### src/rtl/rv32_fetch.sv
// rv32 fetch stage: owns the PC, keeps at most one instruction-bus request in flight and
// applies static backward-taken/forward-not-taken prediction before handing words to decode.
module rv32_fetch #(
  parameter logic [31:0] RESET_VECTOR = 32'h0000_0000
) (
  input  logic        clk,
  input  logic        reset_n,
  input  logic        stall_in,
  input  logic        flush_in,
  input  logic        redirect_in,
  input  logic [31:0] redirect_pc_in,
  output logic [31:0] instr_address_out,
  output logic        instr_read_out,
  input  logic [31:0] instr_read_value_in,
  input  logic        instr_ready_in,
  input  logic        instr_fault_in,
  output logic        valid_out,
  output logic        exception_out,
  output logic [3:0]  exception_cause_out,
  output logic        branch_predicted_taken_out,
  output logic [31:0] pc_out,
  output logic [31:0] instr_out
);
  localparam logic [6:0] OP_JAL         = 7'b1101111;
  localparam logic [6:0] OP_BRANCH      = 7'b1100011;
  localparam logic [3:0] CAUSE_MISALIGN = 4'd0;
  localparam logic [3:0] CAUSE_FAULT    = 4'd1;

  typedef enum logic [1:0] {FETCH, HOLD, DRAIN, HALT} state_t;
  state_t state, state_nxt;

  logic [31:0] pc, pc_nxt, drain_addr;
  logic        aligned, fetch_done, skid_ld;
  logic signed [31:0] imm_j, imm_b;
  logic [31:0] pred_pc;
  logic        pred_taken;

  logic [31:0] skid_instr, skid_pc;
  logic        skid_fault, skid_pred;

  logic        vld_p0, exc_p0, bpt_p0, ld_p0;
  logic [3:0]  cause_p0;
  logic [31:0] pc_p0, instr_p0;

  logic        vld_p1, exc_p1, bpt_p1;
  logic [3:0]  cause_p1;
  logic [31:0] pc_p1, instr_p1;

  assign aligned    = (pc[1:0] == 2'b00);
  assign fetch_done = (state == FETCH) && aligned && instr_ready_in;

  assign imm_j = {{12{instr_read_value_in[31]}}, instr_read_value_in[19:12],
                  instr_read_value_in[20], instr_read_value_in[30:21], 1'b0};
  assign imm_b = {{20{instr_read_value_in[31]}}, instr_read_value_in[7],
                  instr_read_value_in[30:25], instr_read_value_in[11:8], 1'b0};

  // Faulted words carry no usable opcode, so they always fall through to pc+4.
  always_comb begin
    pred_taken = 1'b0;
    pred_pc    = pc + 32'd4;
    if (!instr_fault_in) begin
      if (instr_read_value_in[6:0] == OP_JAL) begin
        pred_taken = 1'b1;
        pred_pc    = pc + $unsigned(imm_j);
      end else if (instr_read_value_in[6:0] == OP_BRANCH && instr_read_value_in[31]) begin
        pred_taken = 1'b1;
        pred_pc    = pc + $unsigned(imm_b);
      end
    end
  end

  always_comb begin
    pc_nxt = pc;
    if (redirect_in)     pc_nxt = redirect_pc_in;
    else if (fetch_done) pc_nxt = pred_pc;
  end

  always_ff @(posedge clk or negedge reset_n) begin
    if (!reset_n) begin
      state <= FETCH;
      pc    <= RESET_VECTOR;
    end else begin
      state <= state_nxt;
      pc    <= pc_nxt;
    end
  end

  // After any emitted exception the stage parks in HALT until a redirect arrives.
  always_comb begin
    state_nxt = state;
    unique case (state)
      FETCH: begin
        if (redirect_in)          state_nxt = (aligned && !instr_ready_in) ? DRAIN : FETCH;
        else if (!aligned)        state_nxt = stall_in ? FETCH : HALT;
        else if (instr_ready_in) begin
          if (stall_in)            state_nxt = HOLD;
          else if (instr_fault_in) state_nxt = HALT;
        end
      end
      HOLD: begin
        if (redirect_in)    state_nxt = FETCH;
        else if (!stall_in) state_nxt = skid_fault ? HALT : FETCH;
      end
      DRAIN:   if (instr_ready_in) state_nxt = FETCH;
      HALT:    if (redirect_in)    state_nxt = FETCH;
      default: state_nxt = FETCH;
    endcase
  end

  // DRAIN keeps presenting the abandoned address: the bus must see a stable request until ready.
  always_comb begin
    instr_read_out    = 1'b0;
    instr_address_out = pc;
    skid_ld           = 1'b0;
    unique case (state)
      FETCH: begin
        instr_read_out = aligned;
        skid_ld        = fetch_done && stall_in && !redirect_in;
      end
      DRAIN: begin
        instr_read_out    = 1'b1;
        instr_address_out = drain_addr;
      end
      default: ;
    endcase
    if (!reset_n) instr_read_out = 1'b0;
  end

  always_ff @(posedge clk) begin
    if (state == FETCH) drain_addr <= pc;
    if (skid_ld) begin
      skid_instr <= instr_read_value_in;
      skid_pc    <= pc;
      skid_fault <= instr_fault_in;
      skid_pred  <= pred_taken;
    end
  end

  // ---- stage p0: select the entry offered to decode this cycle ----
  always_comb begin
    vld_p0   = 1'b0;
    exc_p0   = 1'b0;
    bpt_p0   = 1'b0;
    cause_p0 = CAUSE_MISALIGN;
    pc_p0    = pc;
    instr_p0 = 32'd0;
    ld_p0    = 1'b0;
    if (redirect_in || flush_in) begin
      ld_p0 = 1'b0;
    end else if (state == FETCH && !aligned) begin
      exc_p0 = 1'b1;
      ld_p0  = 1'b1;
    end else if (fetch_done) begin
      vld_p0   = !instr_fault_in;
      exc_p0   = instr_fault_in;
      cause_p0 = instr_fault_in ? CAUSE_FAULT : CAUSE_MISALIGN;
      bpt_p0   = pred_taken;
      instr_p0 = instr_fault_in ? 32'd0 : instr_read_value_in;
      ld_p0    = 1'b1;
    end else if (state == HOLD) begin
      vld_p0   = !skid_fault;
      exc_p0   = skid_fault;
      cause_p0 = skid_fault ? CAUSE_FAULT : CAUSE_MISALIGN;
      bpt_p0   = skid_pred;
      pc_p0    = skid_pc;
      instr_p0 = skid_fault ? 32'd0 : skid_instr;
      ld_p0    = 1'b1;
    end
  end

  // ---- stage p1: output registers toward decode ----
  always_ff @(posedge clk or negedge reset_n) begin
    if (!reset_n) begin
      vld_p1   <= 1'b0;
      exc_p1   <= 1'b0;
      bpt_p1   <= 1'b0;
      cause_p1 <= 4'd0;
      pc_p1    <= 32'd0;
      instr_p1 <= 32'd0;
    end else if (!stall_in) begin
      vld_p1   <= vld_p0;
      exc_p1   <= exc_p0;
      bpt_p1   <= bpt_p0;
      cause_p1 <= cause_p0;
      if (ld_p0) begin
        pc_p1    <= pc_p0;
        instr_p1 <= instr_p0;
      end
    end
  end

  assign valid_out                  = vld_p1;
  assign exception_out              = exc_p1;
  assign exception_cause_out        = cause_p1;
  assign branch_predicted_taken_out = bpt_p1;
  assign pc_out                     = pc_p1;
  assign instr_out                  = instr_p1;
endmodule

### config.mk
export PLATFORM = asap7
export DESIGN_NAME = rv32_fetch
export DESIGN_NICKNAME = d
export VERILOG_FILES = /design/src/rtl/rv32_fetch.sv
export SDC_FILE = /design/constraint.sdc
export NUM_CORES = 1
export LEC_CHECK = 0
export BUFFER_PORTS_ARGS = -buffer_cell BUFx2_ASAP7_75t_R
export CORE_UTILIZATION = 35
export CORNER = WC
export DETAILED_ROUTE_END_ITERATION = 8
export SYNTH_ARGS = -nofsm -noshare
export SYNTH_HDL_FRONTEND = slang
export SYNTH_SLANG_ARGS = --single-unit
### constraint.sdc
# times in ps, capacitances in fF
create_clock -name clk -period 950 [get_ports clk]
set_input_delay 95 -clock clk [delete_from_list [all_inputs] [get_ports clk]]
set_output_delay 95 -clock clk [all_outputs]
set_load 3 [all_outputs]
== Word-level counts from Yosys, hierarchy flattened ==
Index checks and enable logic that the tools add are counted.

* Add/subtract/negate cells: 3
* Equality and inequality tests: 10
* Mux-type cells: 57
* Bitwise gates (word level): 1
* Reductions and logical operators: 18

{| class="wikitable"
|+ Operator list
! operator !! number
|-
| $mux 32 || 16
|-
| $add 32x32->32 || 2
|-
| $add 32x3->32 const B || 1
|-
| $mux 1 || 27
|-
| $mux 2 || 12
|-
| $eq 7x7->1 const B || 2
|-
| $pmux 2 s4 || 1
|-
| $logic_and 1x1->1 || 7
|-
| $logic_not 1->1 || 5
|-
| $ne 5x5->1 const B || 1
|-
| $reduce_and 5->1 || 1
|-
| $eq 2x2->1 const B || 2
|-
| $logic_not 2->1 || 2
|-
| $ne 2x2->1 const B || 2
|-
| $ne 4x4->1 const B || 1
|-
| $ne 3x3->1 const B || 1
|-
| $eq 2x1->1 const B || 1
|-
| $pmux 1 s2 || 1
|-
| $reduce_and 2->1 || 1
|-
| $reduce_bool 2->1 || 1
|-
| $logic_or 1x1->1 || 1
|-
| $not 1->1 || 1
|}

* Register bits: 203
* Output and inout bits: 104
* Word-level logic and storage cells: 102

== Longest topological paths before layout ==
* Word-level depth: 8
* Depth in mapped cells: 13
* Mapped depth without buffers: 12

== Worst setup path before layout ==
No wires, ideal clock.

* Path kind: register -> register
* Start: register pc[2]
* End: register pc[31]
* Arrival: 787.6 ps
* Required time: 938.1 ps
* Path slack: 150.5 ps
* Cell stages (with the launch flop): 13
* Buffers on the path: 2
* Clock period less this slack: 799.5 ps
* Path through: DFFASRHQNx1 BUFx2 OR5x1 OR5x1 BUFx6f OR3x1 OR5x2 OR4x1 XNOR2x1 OA21x2 AO21x1 AO32x1 AO21x2

* Cells in the longest elaborated chain, start to end: 6
* Elaborated cells between the ends (all ways): 8
* Those cells by class: 3 x add/sub; 5 x mux

{| class="wikitable"
|+ Ends and longest elaborated chain
! element !! line !! RTL
|-
| from (decl) || 32 || <nowiki>logic [31:0] pc, pc_nxt, drain_addr;</nowiki>
|-
| from (signal assigned) || 84 || <nowiki>pc <= pc_nxt;</nowiki>
|-
| $add 32x3->32 / $add 32x32->32 (equally long branches) || 60, 67 ||
|-
| $mux 32 || 65 || <nowiki>end else if (instr_read_value_in[6:0] == OP_BRANCH && instr_read_value_in[31]) begin</nowiki>
|-
| $mux 32 || 62 || <nowiki>if (instr_read_value_in[6:0] == OP_JAL) begin</nowiki>
|-
| $mux 32 (*) || 61 || <nowiki>if (!instr_fault_in) begin</nowiki>
|-
| $mux 32 (*) || 75 || <nowiki>else if (fetch_done) pc_nxt = pred_pc;</nowiki>
|-
| $mux 32 (*) || 74 || <nowiki>if (redirect_in) pc_nxt = redirect_pc_in;</nowiki>
|}

Every way passes the cells marked *; elsewhere a longest branch is shown, timed or not. The select of a mux whose other input is x is not followed.
A chain may end at the register's enable or synchronous reset.

== Worst setup path after layout ==
* Start: register pc[6]
* End: register pc[31]

The elaborated chain is that of the path after synthesis.

==> run_results.csv <==
group,metric,value,unit
outcome,status,"finished clean",
clock_network,numCtsBuffers,17,
grt,grt_usage,9.307,%
sta,setup_ws,133.0,ps
routing,top_layer,"M5",
placed_design,post-place-ws,140.6,ps
final_layout,drive_gt1_share,38.00,%
worst_setup_path,required,1055,ps
floorplanning,rows,89,
routing,vias,15940,
floorplanning,core,578.7,µm²
yosys,ys_warn_count,1,
sta,setup-tns-final,0,ps
worst_setup_path,critPathSlowestCell,"DFFASRHQNx1",
routing,vias_per_cell,7.911,
pwr,ir_drop,0.001906,V
final_layout,multi_input_area,117.8,µm²
clock_network,cts_setup_buffers,0,
yosys,synth.top_cell.area_share,18.98,%
min_path,hp-class,"in2reg",
placed_design,routabilityCongestion,0.6100,
worst_setup_path,critPathMaxStageDelay,135,ps
final_layout,register_area,67.24,µm²
clock_network,worst_skew_pair.late_latency,119,ps
final_layout,area_growth,11.75,%
yosys,async_flop_share,51.00,%
clock_network,clk_pin_slew,23,ps
clock_network,ctsLongestPathBuffers,2,
yosys,ys_seq_elements,200,
floorplanning,die_area,682.7,µm²
yosys,ys_seq_area_share,33.00,%
clock_network,cts_resized,0,
clock_network,root_buffer,"BUFx8",
floorplanning,die_h,26.13,µm
sta,setup_violations,0,
sta,fin_crit,817.0,ps
routing,first_iter_violations,530,
worst_setup_path,cp-end-kind,"register",
clock_network,numClockSinks,200,
sta,fin_crit_sh,86.00,%
worst_setup_path,reg2reg_setup_slack,133,ps
sta,max_freq,1.224,GHz
sta,relSlewSlack,17.94,%
worst_setup_path,worst_setup_path_start_kind,"register",
final_layout,nFillCells,2867,
sta,hold_viol,0,
grt,grt-ovfl-total,0,
floorplanning,io_pins,175,
yosys,synth_common_cells,"INVx1, OA21x2, AO21x1",
yosys,synth_top_cell_by_area,"DFFASRHQNx1",
sta,fin_skew,10.65,ps
routing,dr.pass1.iters,4,
placed_design,dp_hpwl,4045,µm
final_layout,nets,1897,
clock_network,h-tree-depth,4,
routing,wl_per_cell,2.676,µm
yosys,avgSynthCellArea,0.1253,µm²
placed_design,port_buffers,171,
routing,ant_nets,0,
sta,rsz0062_at_grt,"no",
worst_setup_path,cp_cell_sequence,"OR5x1, OR5x1, OR3x1, OR5x2, OR4x1, XNOR2x1, OA21x2, AO21x1, AO32x1, AO21x2",
yosys,syn_area,203.8,µm²
floorplanning,die_w,26.13,µm
yosys,postSynthCellCount,1626,
pwr,p_leak,2386,nW
floorplanning,start_util,35.21,%
final_layout,diodes,0,
worst_setup_path,crit_path_frequent_cell,"OR5x1",
worst_setup_path,worstSetupPathType,"reg2reg",
yosys,synth.distinct_cells,46,
grt,grt_max_degree,77,
routing,drc_errors,0,
routing,wl_m2,2275,µm
yosys,netlist_top_cells_area,"DFFASRHQNx1, DFFHQNx1, OA21x2, AO21x1, NAND2x1",
grt,grt_pass1_vias,13720,
routing,wl_m3,2393,µm
yosys,synth.most_common_cell,"INVx1",
worst_setup_path,arrival,923,ps
sta,maxSlewViolCount,0,
sta,tightestPinTransition,262.6,ps
routing,finalWirelength,5393,µm
yosys,synth_top_flop_cell,"DFFASRHQNx1",
worst_setup_path,path_max_fanout,8,
run,max-cap-violations,0,
routing,dr_wl_m4,557,µm
clock_network,cts_tree,"built",
pwr,p_per_area,4852,nW/µm²
grt,grt_pass1_wl,7860,µm
[worst paths after layout]
check                                  startpoint              to  depth (start not counted)
worst max-delay path                        pc[6]          pc[31]                         10
max in group asynchronous                 reset_n      pc_out[23]                          3
worst min register to register     drain_addr[28]  drain_addr[28]                          1
worst max register to register              pc[6]          pc[31]                         10
worst min-delay path            redirect_pc_in[0]           pc[0]                          2
min in group asynchronous                 reset_n   instr_out[26]                          2
[what timing repair did]
| item | CTS | global route |
|---|---|---|
| endpoints found under the hold margin | 24 | 1 |
| hold buffers | 1 | 1 |
| setup endpoints to repair | 0 | 0 |
[sequential cells by signal (all words and copies together) (netlist names)]
register and count:
drain_addr 32, instr_out 32, skid_pc 32, pc 32, exception_out 1, skid_pred 1, skid_instr 32, state 2
skid_fault 1, pc_out 32, branch_predicted_taken_out 1, valid_out 1, exception_cause_out 1
[routing by layer]
layer | up-vias | track usage, %
M7 | - | 0
M6 | 0 | 0
M5 | 0 | 2.167
M4 | 128 | 2.561
M3 | 1014 | 17.07
M2 | 8928 | 23.88
M1 | 5870 | -
[cells by family (layout without fill, tap and decap cells)]
| group | Yosys count | in the layout | synth area share [%] |
|---|---|---|---|
| buffers and inverters | 333 | 441 | 9.159 |
| AO/OA/AOI/OAI | 566 | 566 | 31.25 |
| other | 2 | 105 | 0.04293 |
| adder cells (fa/ha/maj) | 8 | 8 | 0.5867 |
| flip-flops | 200 | 200 | 33.00 |
| XOR/XNOR | 94 | 94 | 7.406 |
| AND/OR/NAND/NOR | 423 | 423 | 18.56 |
[where the power goes]
| group | internal (mW) | switching, mW |
|---|---|---|
| combinational | 0.240 | 0.266 |
| clock | 0.126 | 0.0844 |
| sequential | 0.338 | 0.0486 |
| total | 0.704 | 0.399 |
[critical path, delay by kind of cell (launching register included)]
| family | cells | cell delay, ps |
|---|---|---|
| simple gates | 5 | 472 |
| compound gates | 4 | 160 |
| flops | 1 | 135 |
| xor+xnor | 1 | 36 |
[cell type report]
cell class	count	share of cell area [%]
Clock buffer	24	3.022
Clock inverter	8	0.7299
Inverter	203	3.899
Multi-Input combinational cell	1091	51.73
Sequential cell	200	29.53
Tap cell	178	2.279
Tie cell	105	2.017
Timing Repair Buffer	206	6.793
[through the flow]
| stage | total power [mW] | utilization (%) | hold slack (ps) | cells | instance area [µm²] |
|---|---|---|---|---|---|
| finish | 1.105 | 39.35 | 7.893 | 2015 | 227.7 |
| CTS | 1.108 | 39.33 | 1.646 | 2014 | 227.6 |
| global placement | 0.8946 | 37.84 | 77.05 | 1981 | 219.0 |
| detailed placement | 0.8984 | 37.84 | 77.68 | 1981 | 219.0 |
| floorplan | 0.7930 | - | 66.75 | 1729 | 208.3 |
| global route | 1.142 | 39.35 | 1.453 | 2015 | 227.7 |
[cells in the final DEF (no fill, tap or decap), drive strengths merged, types with 21 or more instances in the layout]
cell type | netlist | layout
AND2 | 96 | 96
AND3 | 48 | 48
AO21 | 154 | 154
AO22 | 23 | 23
AO221 | 67 | 67
AOI21 | 24 | 24
BUF | 130 | 230
DFFASRHQN | 102 | 102
DFFHQN | 98 | 98
INV | 203 | 207
NAND2 | 150 | 150
NOR2 | 36 | 36
OA21 | 161 | 161
OA211 | 62 | 62
OR2 | 21 | 21
OR3 | 41 | 41
TIEHI | 1 | 102
XNOR2 | 71 | 71
XOR2 | 23 | 23
(Power assumes the default switching activity.)
